### config.mk
export PLATFORM = ihp-sg13g2
export DESIGN_NAME = ser_nto1
export DESIGN_NICKNAME = d
export VERILOG_FILES = /design/src/rtl/phy_pkg.sv /design/src/rtl/ser_slice_sel.sv /design/src/rtl/ser_nto1.sv
export SDC_FILE = /design/constraint.sdc
export NUM_CORES = 1
export LEC_CHECK = 0
export BUFFER_PORTS_ARGS = -buffer_cell sg13g2_buf_4
export CAP_MARGIN = 20
export CORE_MARGIN = 20
export CORE_UTILIZATION = 55
export CTS_CLUSTER_SIZE = 8
export DETAILED_ROUTE_END_ITERATION = 7
export GPL_TIMING_DRIVEN = 0
export PLACE_DENSITY = 0.78
export SYNTH_ARGS = -nofsm -noshare
export SYNTH_HDL_FRONTEND = slang
export SYNTH_HIERARCHICAL = 1
export SYNTH_SLANG_ARGS = --single-unit
### constraint.sdc
create_clock -name clk_4f -period 2 [get_ports clk_4f]
set_input_delay 0.1 -clock clk_4f [delete_from_list [all_inputs] [get_ports clk_4f]]
set_output_delay 0.1 -clock clk_4f [all_outputs]
set_load 0.1 [all_outputs]
### src/rtl/phy_pkg.sv
// Shared PHY transmit-path types and constants.
// Used by the serializer and its slice mux.
package phy_pkg;

  typedef enum logic {
    SER_IDLE  = 1'b0,
    SER_SHIFT = 1'b1
  } ser_st_t;

  localparam logic [7:0] K28_5_SYM = 8'hBC;

  localparam int DW_STRIPE = 32;
  localparam int DW_LANE   = 8;

  function automatic int ser_ratio(
    input int iw,
    input int ow
  );
    return iw / ow;
  endfunction

endpackage

### src/rtl/ser_slice_sel.sv
// Combinational slice mux: picks OUT_W-bit slice k of word w.
// msb selects whether slice 0 is the top or bottom of w.
module ser_slice_sel
  import phy_pkg::*;
#(
  parameter  int IN_W  = DW_STRIPE,
  parameter  int OUT_W = DW_LANE,
  localparam int RATIO = IN_W / OUT_W,
  localparam int SW    = $clog2(RATIO)
) (
  input  logic [IN_W-1:0]  w,
  input  logic [SW-1:0]    k,
  input  logic             msb,
  output logic [OUT_W-1:0] s
);

  always_comb begin
    s = '0;
    for (int i = 0; i < RATIO; i++) begin
      if (k == SW'(i)) begin
        s = msb ? w[IN_W-1-i*OUT_W -: OUT_W]
                : w[i*OUT_W +: OUT_W];
      end
    end
  end

endmodule

### src/rtl/ser_nto1.sv
// Wide-to-narrow serializer with one-word hold register.
// Optional idle fill on out_data: define SER_IDLE_FILL_EN.
module ser_nto1
  import phy_pkg::*;
#(
  parameter int              IN_W     = DW_STRIPE,
  parameter int              OUT_W    = DW_LANE,
  parameter logic [OUT_W-1:0] IDLE_SYM = OUT_W'(K28_5_SYM)
) (
  input  logic             clk_4f,
  input  logic             reset,
  input  logic [IN_W-1:0]  in_data,
  input  logic             in_valid,
  output logic             in_ready,
  input  logic             in_msb_first,
  output logic [OUT_W-1:0] out_data,
  output logic             out_valid,
  output logic             out_first
);

  localparam int RATIO = ser_ratio(IN_W, OUT_W);
  localparam int SW    = $clog2(RATIO);
  localparam logic [SW-1:0] LAST = SW'(RATIO - 1);

`ifdef SER_IDLE_FILL_EN
  localparam logic [OUT_W-1:0] FILL = IDLE_SYM;
`else
  // Without fill the idle symbol collapses to zero.
  localparam logic [OUT_W-1:0] FILL = IDLE_SYM & '0;
`endif

  ser_st_t          st, st_n;
  logic [IN_W-1:0]  cur, cur_n;
  logic             cur_msb, cur_msb_n;
  logic [SW-1:0]    sel, sel_n;
  logic [IN_W-1:0]  hold, hold_n;
  logic             hold_msb, hold_msb_n;
  logic             hold_full, hold_full_n;
  logic [OUT_W-1:0] data_n;
  logic             valid_n;
  logic             first_n;
  logic             acc;
  logic             idle;
  logic [OUT_W-1:0] slice;

  assign in_ready = reset & ~hold_full;
  assign acc      = in_valid & in_ready;
  assign idle     = (st == SER_IDLE);

  // From IDLE slice 0 comes straight off the input word.
  ser_slice_sel #(
    .IN_W  (IN_W),
    .OUT_W (OUT_W)
  ) u_sel (
    .w   (idle ? in_data : cur),
    .k   (idle ? '0 : sel),
    .msb (idle ? in_msb_first : cur_msb),
    .s   (slice)
  );

  always_comb begin
    st_n        = st;
    cur_n       = cur;
    cur_msb_n   = cur_msb;
    sel_n       = sel;
    hold_n      = hold;
    hold_msb_n  = hold_msb;
    hold_full_n = hold_full;
    data_n      = FILL;
    valid_n     = 1'b0;
    first_n     = 1'b0;
    unique case (st)
      SER_IDLE: begin
        if (acc) begin
          cur_n     = in_data;
          cur_msb_n = in_msb_first;
          data_n    = slice;
          valid_n   = 1'b1;
          first_n   = 1'b1;
          sel_n     = SW'(1);
          st_n      = SER_SHIFT;
        end
      end
      SER_SHIFT: begin
        data_n  = slice;
        valid_n = 1'b1;
        first_n = (sel == '0);
        if (sel != LAST) begin
          sel_n = sel + SW'(1);
          if (acc) begin
            hold_n      = in_data;
            hold_msb_n  = in_msb_first;
            hold_full_n = 1'b1;
          end
        end else if (hold_full) begin
          cur_n       = hold;
          cur_msb_n   = hold_msb;
          sel_n       = '0;
          hold_full_n = acc;
          if (acc) begin
            hold_n     = in_data;
            hold_msb_n = in_msb_first;
          end
        end else if (acc) begin
          cur_n     = in_data;
          cur_msb_n = in_msb_first;
          sel_n     = '0;
        end else begin
          st_n  = SER_IDLE;
          sel_n = '0;
        end
      end
    endcase
  end

  always_ff @(posedge clk_4f) begin
    if (!reset) begin
      st        <= SER_IDLE;
      sel       <= '0;
      hold_full <= 1'b0;
      out_data  <= '0;
      out_valid <= 1'b0;
      out_first <= 1'b0;
    end else begin
      st        <= st_n;
      sel       <= sel_n;
      hold_full <= hold_full_n;
      out_data  <= data_n;
      out_valid <= valid_n;
      out_first <= first_n;
    end
  end

  always_ff @(posedge clk_4f) begin
    cur      <= cur_n;
    cur_msb  <= cur_msb_n;
    hold     <= hold_n;
    hold_msb <= hold_msb_n;
  end

endmodule

==> impl_metrics.json, run 1 <==
{
  "regToRegSetupSlack_ns": 0.11,
  "root_buffer": "buf_4",
  "synthToLayoutAreaGrowth_pct": 29.2,
  "vias": 3355,
  "worstReg2RegEnd": "out_data[6]$_SDFF_PN0_",
  "tightest_slew_ns": 0.287,
  "cts_made_buffers": 17,
  "total_power_mw": 4.43,
  "drtIter0Drc": 164,
  "holdCritStartpoint": "cur_msb$_DFFE_PP_",
  "cap_violations": 0,
  "worstSetupEndpointType": "register",
  "fin_crit_ns": 1.89,
  "stdcell_area_um2": 10500,
  "via_per_inst": 5.56,
  "synth_top_cell_by_area": "dfrbpq_1",
  "leakage_nw": 324,
  "ios": 47,
  "grt_max_degree": 17,
  "die_w_um": 162,
  "synthCells": 403,
  "htreeDepth": 4,
  "setup_viol": 0,
  "num_rows": 31,
  "ff2ff_path_depth": 11,
  "yosysTopAreaCellShare": 0.483,
  "cp_max_fo": 8,
  "grt_use_total": 0.0810,
  "power.density_nw_per_um2": 422,
  "postRouteAntennaNets": 0,
  "cts_tree": "done",
  "slew_headroom": 0.886,
  "final.setup.worst_slack_ns": 0.110,
  "violations": "fanout limit",
  "register_area_um2": 3920,
  "synth-seq-cells": 80,
  "finClkSkew_ns": 0.00350,
  "final_cell_mix": "80 x dfrbpq_1, 80 x tiehi, 74 x mux2_1",
  "coreArea_um2": 14200,
  "grt_pass1_vias": 3627,
  "rsz0062_at_grt": "no",
  "design.die.area_um2": 26100,
  "holdCritPathClass": "register to register",
  "cts_sinks": 80,
  "die_h_um": 162,
  "post_drt_wl_per_cell_um": 24.5,
  "period_share": 0.945,
  "cts_buffer_depth": 2,
  "nets": 641,
  "dp_hpwl_um": 11300,
  "placed_area_um2": 9530,
  "clk_latency_ns": 0.34,
  "cp.required_ns": 2.23,
  "grt_pass1_wl_um": 23900,
  "layout-drive-gt1-share": 0.149,
  "postRouteWirelength_um": 14700,
  "port_buffers": 46,
  "path_clk_slew_ns": 0.03,
  "synth_cell_types": 25,
  "antenna_cells": 0,
  "multiInputGateArea_um2": 3370,
  "route.detailed.drc": 0,
  "antenna_found_initial": 0,
  "tapCellCount": 0,
  "cp-endpoint": "out_data[6]$_SDFF_PN0_",
  "synth_warnings": 4,
  "fillers": 579,
  "globalRouteOverflowTotal": 0,
  "reg2reg_from": "st$_SDFF_PN0_",
  "firstDrtPassIters": 4,
  "arrival_ns": 2.12,
  "synth-seq-area-share": 0.483,
  "start_util": 0.573,
  "postCtsSetupBuffers": 0,
  "startpoint_type": "register",
  "critPathKind": "register to register",
  "max_freq_mhz": 529,
  "syn_avg_cell_area_um2": 20.1,
  "max-vdd-ir-drop_uv": 8000,
  "hold_viol": 0,
  "startpoint": "st$_SDFF_PN0_",
  "syn_area_um2": 8120,
  "place.gp.congestion": 0.486,
  "synth_area_leaders": "dfrbpq_1 48%, mux2_1 17%, o21ai_1 7.7%",
  "dp_slack_ns": 0.144,
  "tns_ns": 0,
  "finalMaxSlewViolations": 0,
  "drv_fanout": 1,
  "outcome": "finished with violations"
}
==> sequential cells by signal (all words and copies together), names as in the netlist <==
register   cells
cur           32
out_valid      1
sel            2
out_first      1
st             1
hold_msb       1
out_data       8
hold          32
hold_full      1
cur_msb        1
==> cell type report <==
cell class | count | share of cell area
Sequential cell | 80 | 0.374
Tie cell | 80 | 0.0553
Buffer | 29 | 0.0595
Multi-Input combinational cell | 257 | 0.321
Inverter | 36 | 0.0192
Clock buffer | 17 | 0.0374
Timing Repair Buffer | 104 | 0.134
==> worst max-delay path, cell delays in order, from the launching register on <==
cell and delay [ns]:
dfrbpq_1 0.18, buf_8 0.08, buf_2 0.08, buf_1 0.15
buf_1 0.14, o21ai_1 0.21, buf_16 0.14, buf_16 0.07
buf_1 0.21, mux4_1 0.29, mux2_1 0.14, and2_1 0.08
==> per-stage QoR <==
stage                      util  std cells  hold slack (ns)
after floorplan               -        482            0.187
after global placement    0.660        528            0.280
after detailed placement  0.672        551            0.280
after CTS                 0.740        603            0.303
after global routing      0.740        603            0.300
final                     0.740        603            0.317
==> kinds of logic (layout without fill, tap and decap cells) <==
logic type | Yosys count | after routing | share of synthesized area
AO/OA/AOI/OAI | 75 | 75 | 0.0840
buffers and inverters | 65 | 186 | 0.102
flip-flops | 80 | 80 | 0.483
multiplexers | 90 | 90 | 0.240
other | 1 | 80 | 0.000894
AND/OR/NAND/NOR | 92 | 92 | 0.0903
==> report_power, final <==
part | internal, mW | switching [mW] | total [mW]
logic | 0.417 | 0.321 | 0.738
registers | 2.57 | 0.106 | 2.68
clock network | 0.603 | 0.405 | 1.01
==> metal layers <==
layer	vias to the layer above	wire length (µm)	GRT usage
Metal5	-	0	0
Metal4	0	623	0.00157
Metal3	89	6170	0.119
Metal2	1481	7950	0.215
Metal1	1785	-	-
==> cells in the mapped netlist <==
library cell and instances:
tiehi 1, dfrbpq_1 80, buf_8 8, nand2b_1 1, mux2_1 74, inv_4 1, buf_4 1, buf_2 5
a22oi_1 1, buf_16 7, nor2b_2 1, inv_1 35, a21oi_1 5, nor2_2 2, nand2_1 68, and4_1 1
nand2_2 2, o21ai_1 69, nor3_1 3, nand3b_1 1, buf_1 8, and3_1 1, nor2_1 1, and2_1 11
mux4_1 16
==> worst min path at each step <==
stage,to,slack [ns],cells past startpoint
after floorplan,sel[1]$_SDFFE_PN0P_,0.19,2
after global routing,sel[1]$_SDFFE_PN0P_,0.30,4
after detailed placement,sel[1]$_SDFFE_PN0P_,0.28,3
final,cur_msb$_DFFE_PP_,0.32,1
after global placement,sel[1]$_SDFFE_PN0P_,0.28,3
after CTS,sel[1]$_SDFFE_PN0P_,0.30,4
==> repair_timing <==
| item | in CTS | in global routing |
|---|---|---|
| hold endpoints to repair | 39 | 0 |
| resized for setup | 0 | 0 |
| hold buffers | 35 | 0 |
No activity file was read; power rests on OpenSTA's default activity.
==> run 2: changes to the inputs <==
- CORE_MARGIN: 20 -> not set
- CORE_UTILIZATION: 55 -> 50
- PLACE_DENSITY: 0.78 -> 0.72
==> run 2 against run 1 <==
Compared with the run above: the run still ends with fanout limit unresolved; non-clock buffer count stayed put; cell area hardly changed; clock-buffer cell count stayed put; clock power hardly changed; combinational power hardly changed; first-iteration DRC count is 1.8% lower; critical path type unchanged.
==> impl_metrics.json, run 2 (synthesized netlist as in run 1, its figures left out) <==
{
  "outcome": "finished with violations",
  "violations": "fanout limit",
  "start_util": 0.514,
  "dp_cells": 551,
  "holdCritPathClass": "register to register",
  "fin_crit_ns": 1.86,
  "antenna_found_initial": 0,
  "route.metal3.wl_um": 6270,
  "grt_pass1_wl_um": 23300,
  "leakage_nw": 417,
  "dp_hpwl_um": 11400,
  "p_int_mw": 3.59,
  "regToRegSetupSlack_ns": 0.14,
  "rsz0062_at_grt": "no",
  "stdcell_area_um2": 10500,
  "pwr-share-comb": 0.167,
  "drv_fanout": 1,
  "tapCellCount": 0,
  "multiInputGateArea_um2": 3370,
  "cp-endpoint": "out_data[6]$_SDFF_PN0_",
  "critPathKind": "register to register",
  "post_drt_wl_per_cell_um": 24.3,
  "drtIter0Drc": 161,
  "final_cell_mix": "80 x dfrbpq_1, 80 x tiehi, 74 x mux2_1",
  "tns_ns": 0,
  "cp_max_fo": 8,
  "whs_path_depth": 1,
  "path_clk_slew_ns": 0.03,
  "grt_pass1_vias": 3571,
  "instances_no_fill": 603,
  "layout-drive-gt1-share": 0.151,
  "slew_headroom": 0.893,
  "globalRouteOverflowTotal": 0,
  "seq_power_share": 0.606,
  "register_area_um2": 3920,
  "finalMaxSlewViolations": 0,
  "die_h_um": 162,
  "fillers": 746,
  "clk_latency_ns": 0.33,
  "max-vdd-ir-drop_uv": 12800,
  "via_per_inst": 5.50,
  "power.density_nw_per_um2": 421,
  "period_share": 0.931,
  "nets": 641,
  "cts_buffer_depth": 2,
  "hold_viol": 0,
  "root_buffer": "buf_4",
  "grt_max_degree": 17,
  "arrival_ns": 2.08,
  "setup_viol": 0,
  "max_freq_mhz": 537,
  "route.detailed.drc": 0,
  "die_w_um": 162,
  "total_power_mw": 4.42,
  "ff2ff_path_depth": 11,
  "postCtsSetupBuffers": 0,
  "tightest_slew_ns": 0.269,
  "grt_use_total": 0.0788,
  "num_rows": 33,
  "switchingPower_uw": 827,
  "dr_wl_metal4_um": 366,
  "worstReg2RegEnd": "out_data[6]$_SDFF_PN0_",
  "postRouteAntennaNets": 0,
  "reg_top3": "cur x32, hold x32, out_data x8",
  "placed_area_um2": 9530,
  "finClkSkew_ns": 0.00438,
  "vias": 3316,
  "startpoint_type": "register",
  "cts_made_buffers": 17,
  "p_sw_frac": 0.187,
  "firstDrtPassIters": 4,
  "synthToLayoutAreaGrowth_pct": 29.2,
  "reg2reg_from": "st$_SDFF_PN0_",
  "coreArea_um2": 15800,
  "cp.required_ns": 2.22,
  "ios": 47,
  "clkPwrFrac": 0.227,
  "startpoint": "st$_SDFF_PN0_",
  "cts_tree": "done",
  "postRouteWirelength_um": 14600,
  "htreeDepth": 4,
  "worstSetupEndpointType": "register",
  "place.gp.congestion": 0.471,
  "cap_violations": 0,
  "wl_metal2_um": 7990,
  "port_buffers": 46,
  "cts_sinks": 80,
  "antenna_cells": 0,
  "design.die.area_um2": 26400
}
-- run 2: cell types whose count changed in the layout (fill, tap and decap cells not counted) --
cell,delta
buf_1,-1
buf_2,+1
-- run 2: worst min-delay path by stage --
stage / end / startpoint / slack, ns
final: cur[18]$_DFFE_PP_ / cur[18]$_DFFE_PP_ / 0.32
after global routing: hold[25]$_DFFE_PP_ / in_data[25] / 0.30
after CTS: sel[1]$_SDFFE_PN0P_ / reset / 0.32
after detailed placement: sel[1]$_SDFFE_PN0P_ / reset / 0.28
after global placement: sel[1]$_SDFFE_PN0P_ / reset / 0.28
after floorplan: sel[1]$_SDFFE_PN0P_ / reset / 0.19
-- run 2: power by group through the flow --
stage               Clock [mW]  Combinational (mW)  Sequential [mW]
floorplan                    0               0.466             2.72
global placement             0               0.660             2.69
detailed placement           0               0.693             2.70
CTS                       1.03               0.742             2.68
global route              1.09               0.800             2.70
finish                    1.00               0.740             2.68
-- run 2: through the flow --
stage	setup WS (ns)	util	hold WS (ns)
4_1_cts	0.0946	0.664	0.320
5_1_grt	0.0373	0.664	0.303
2_1_floorplan	0.597	-	0.187
3_3_place_gp	0.415	0.592	0.282
3_5_place_dp	0.112	0.603	0.285
6_report	0.139	0.664	0.317
-- run 2: cell type report --
type / instances / share of cell area
sequential: 80 / 0.374
multi-input combinational: 257 / 0.321
timing repair buffer: 104 / 0.134
buffer: 29 / 0.0595
tie: 80 / 0.0553
clock buffer: 17 / 0.0374
inverter: 36 / 0.0192
-- run 2: repair_timing --
action                                  CTS  global route
hold buffers                             35             0
hold endpoints to repair                 39             0
gates resized for setup                   0             1
endpoints found under the setup margin    0             1
-- run 2: critical path: stages (launching register included) --
cell and delay (ns):
dfrbpq_1 0.18, buf_8 0.08, buf_2 0.08, buf_1 0.14
buf_1 0.13, o21ai_1 0.21, buf_16 0.15, buf_16 0.07
buf_1 0.21, mux4_1 0.29, mux2_1 0.13, and2_1 0.08
-- run 2: layer usage --
metal	up-vias	share of wire	track usage
Metal5	-	0	0
Metal4	0	0.025	0
Metal3	61	0.43	0.121
Metal2	1473	0.55	0.204
Metal1	1782	-	-
==> run 3: changes to the inputs <==
- CORE_UTILIZATION: 50 -> 58
- PLACE_DENSITY: 0.72 -> 0.82
- SYNTH_HIERARCHICAL: 1 -> not set
==> run 3 against run 2 <==
Compared with the run above: the run still ends with fanout limit unresolved; total power grew 5.6%; non-clock buffer count up 7; cell area fell by 6.6%; clock skew rose by 0.0044 ns; fmax is 18% higher; core utilization grew 13 points; global-route usage increased by 2.4 points; clock power about the same; area after synthesis decreased by 8.4%.
==> impl_metrics.json, run 3 <==
{
  "globalRouteOverflowTotal": 0,
  "synth_area_leaders": "dfrbpq_1 53%, mux2_1 11%, a21oi_1 7.0%",
  "worstPathCellList": "buf_8 > buf_1 > nand2_1 > a22oi_1 > buf_1 > buf_8 > buf_1 > buf_2 > buf_1 > a21oi_1",
  "setup_viol": 0,
  "ios": 47,
  "hold_viol": 0,
  "synth-seq-area-share": 0.527,
  "reg_top3": "cur x32, hold x32, out_data x8",
  "route.detailed.drc": 0,
  "worstSetupEndpointType": "register",
  "start_util": 0.602,
  "slew_headroom": 0.884,
  "synth-seq-cells": 80,
  "whs_path_depth": 3,
  "outcome": "finished with violations",
  "postRouteAntennaNets": 0,
  "grt_max_degree": 17,
  "tightest_slew_ns": 0.290,
  "grt_pass1_vias": 3648,
  "synth_top_cell_by_area": "dfrbpq_1",
  "cts_buffer_depth": 2,
  "final_cell_mix": "80 x dfrbpq_1, 80 x tiehi, 57 x a21oi_1",
  "port_buffers": 45,
  "max-vdd-ir-drop_uv": 6690,
  "cts_made_buffers": 17,
  "leakage_nw": 238,
  "reg2reg_from": "st$_SDFF_PN0_",
  "firstDrtPassIters": 4,
  "dp_hpwl_um": 11800,
  "syn_area_um2": 7440,
  "root_buffer": "buf_4",
  "place.gp.congestion": 0.472,
  "htreeDepth": 4,
  "yosysTopAreaCellShare": 0.527,
  "arrival_ns": 1.78,
  "cp_max_fo": 8,
  "nets": 642,
  "ys.flop_type": "dfrbpq_1",
  "postRouteWirelength_um": 15700,
  "antenna_cells": 0,
  "via_per_inst": 5.89,
  "cp.required_ns": 2.20,
  "finalMaxSlewViolations": 0,
  "yosys-top-cells-count": "80 x dfrbpq_1, 57 x a21oi_1, 48 x nor2_1",
  "total_power_mw": 4.67,
  "startpoint": "st$_SDFF_PN0_",
  "antenna_found_initial": 0,
  "cts_tree": "done",
  "crit_path_top_delay_cell": "buf_1",
  "holdCritPathClass": "primary input to register",
  "rsz0062_at_grt": "no",
  "holdCritStartpoint": "in_valid",
  "synthToLayoutAreaGrowth_pct": 31.7,
  "grt_use_total": 0.102,
  "cts.repair.resized": 0,
  "post_drt_wl_per_cell_um": 25.9,
  "die_w_um": 148,
  "critPathMaxStageDelay_ns": 0.20,
  "fin_crit_ns": 1.58,
  "postCtsSetupBuffers": 0,
  "violations": "fanout limit",
  "synthCells": 402,
  "clk_latency_ns": 0.34,
  "cts_sinks": 80,
  "synth_cell_types": 24,
  "cap_violations": 0,
  "drtIter0Drc": 298,
  "startpoint_type": "register",
  "synth_warnings": 1,
  "die_h_um": 148,
  "num_rows": 29,
  "path_clk_slew_ns": 0.03,
  "yosys.cell_count.top_type": "dfrbpq_1",
  "tns_ns": 0,
  "vias": 3560,
  "critPathKind": "register to register",
  "coreArea_um2": 12400,
  "syn_avg_cell_area_um2": 18.5,
  "ff2ff_path_depth": 10,
  "tapCellCount": 0,
  "drv_fanout": 1,
  "power.density_nw_per_um2": 476,
  "period_share": 0.791,
  "design.die.area_um2": 22000,
  "worst_path_most_repeated_cell": "buf_1",
  "layout-drive-gt1-share": 0.139,
  "max_freq_mhz": 632,
  "grt_pass1_wl_um": 24900,
  "finClkSkew_ns": 0.00880
}
run 3: kinds of logic (layout without fill, tap and decap cells):
| logic type | after synthesis | count (layout) | share of synthesized area |
|---|---|---|---|
| compound gates | 129 | 129 | 0.170 |
| simple gates | 98 | 98 | 0.106 |
| flops | 80 | 80 | 0.527 |
| mux | 51 | 51 | 0.135 |
| buf+inv | 43 | 166 | 0.0612 |
| other cells | 1 | 80 | 0.000976 |
run 3: area by class of cell:
cell class	instances	area [µm²]
inverter	9	49.0
sequential	80	3920
fill	498	2560
timing repair buffer	106	1400
multi-input combinational	278	3060
tie	80	581
clock buffer	17	392
buffer	34	406
run 3: per-stage QoR:
| step | utilization | instances | setup WS, ns | instance area (µm²) | hold WS, ns |
|---|---|---|---|---|---|
| floorplan | - | 481 | 0.937 | 8010 | 0.182 |
| global placement | 0.701 | 526 | 0.777 | 8670 | 0.268 |
| detailed placement | 0.717 | 554 | 0.450 | 8870 | 0.273 |
| CTS | 0.793 | 604 | 0.434 | 9800 | 0.0159 |
| global route | 0.793 | 604 | 0.301 | 9800 | 0.0232 |
| finish | 0.793 | 604 | 0.418 | 9800 | 0.0345 |
run 3: where the power goes:
part / internal (mW) / switching (mW)
Clock: 0.602 / 0.398
Sequential: 2.65 / 0.163
Combinational: 0.433 / 0.417
run 3: critical path: cells and delay by family (launching register included):
| kind | cells | cell delay, ns |
|---|---|---|
| buf+inv | 7 | 0.97 |
| compound gates | 2 | 0.20 |
| flops | 1 | 0.19 |
| simple gates | 1 | 0.09 |
run 3: final timing paths:
check | to | slack, ns
worst min-delay path | st$_SDFF_PN0_ | 0.03
worst min register to register | cur[12]$_DFFE_PP_ | 0.31
worst max register to register | cur[25]$_DFFE_PP_ | 0.42
worst max-delay path | cur[25]$_DFFE_PP_ | 0.42
run 3: layer usage:
layer / share of wire / wire [µm] / global-route usage / vias to the layer above
Metal1: - / - / - / 1824
Metal2: 0.53 / 8270 / 0.276 / 1588
Metal3: 0.41 / 6410 / 0.147 / 144
Metal4: 0.060 / 933 / 0.00210 / 4
Metal5: 0.0027 / 42 / 0 / -
run 3: timing repair:
action	4_1_cts	5_1_grt
hold endpoints to repair	60	0
setup endpoints to repair	0	0
hold buffers	33	0
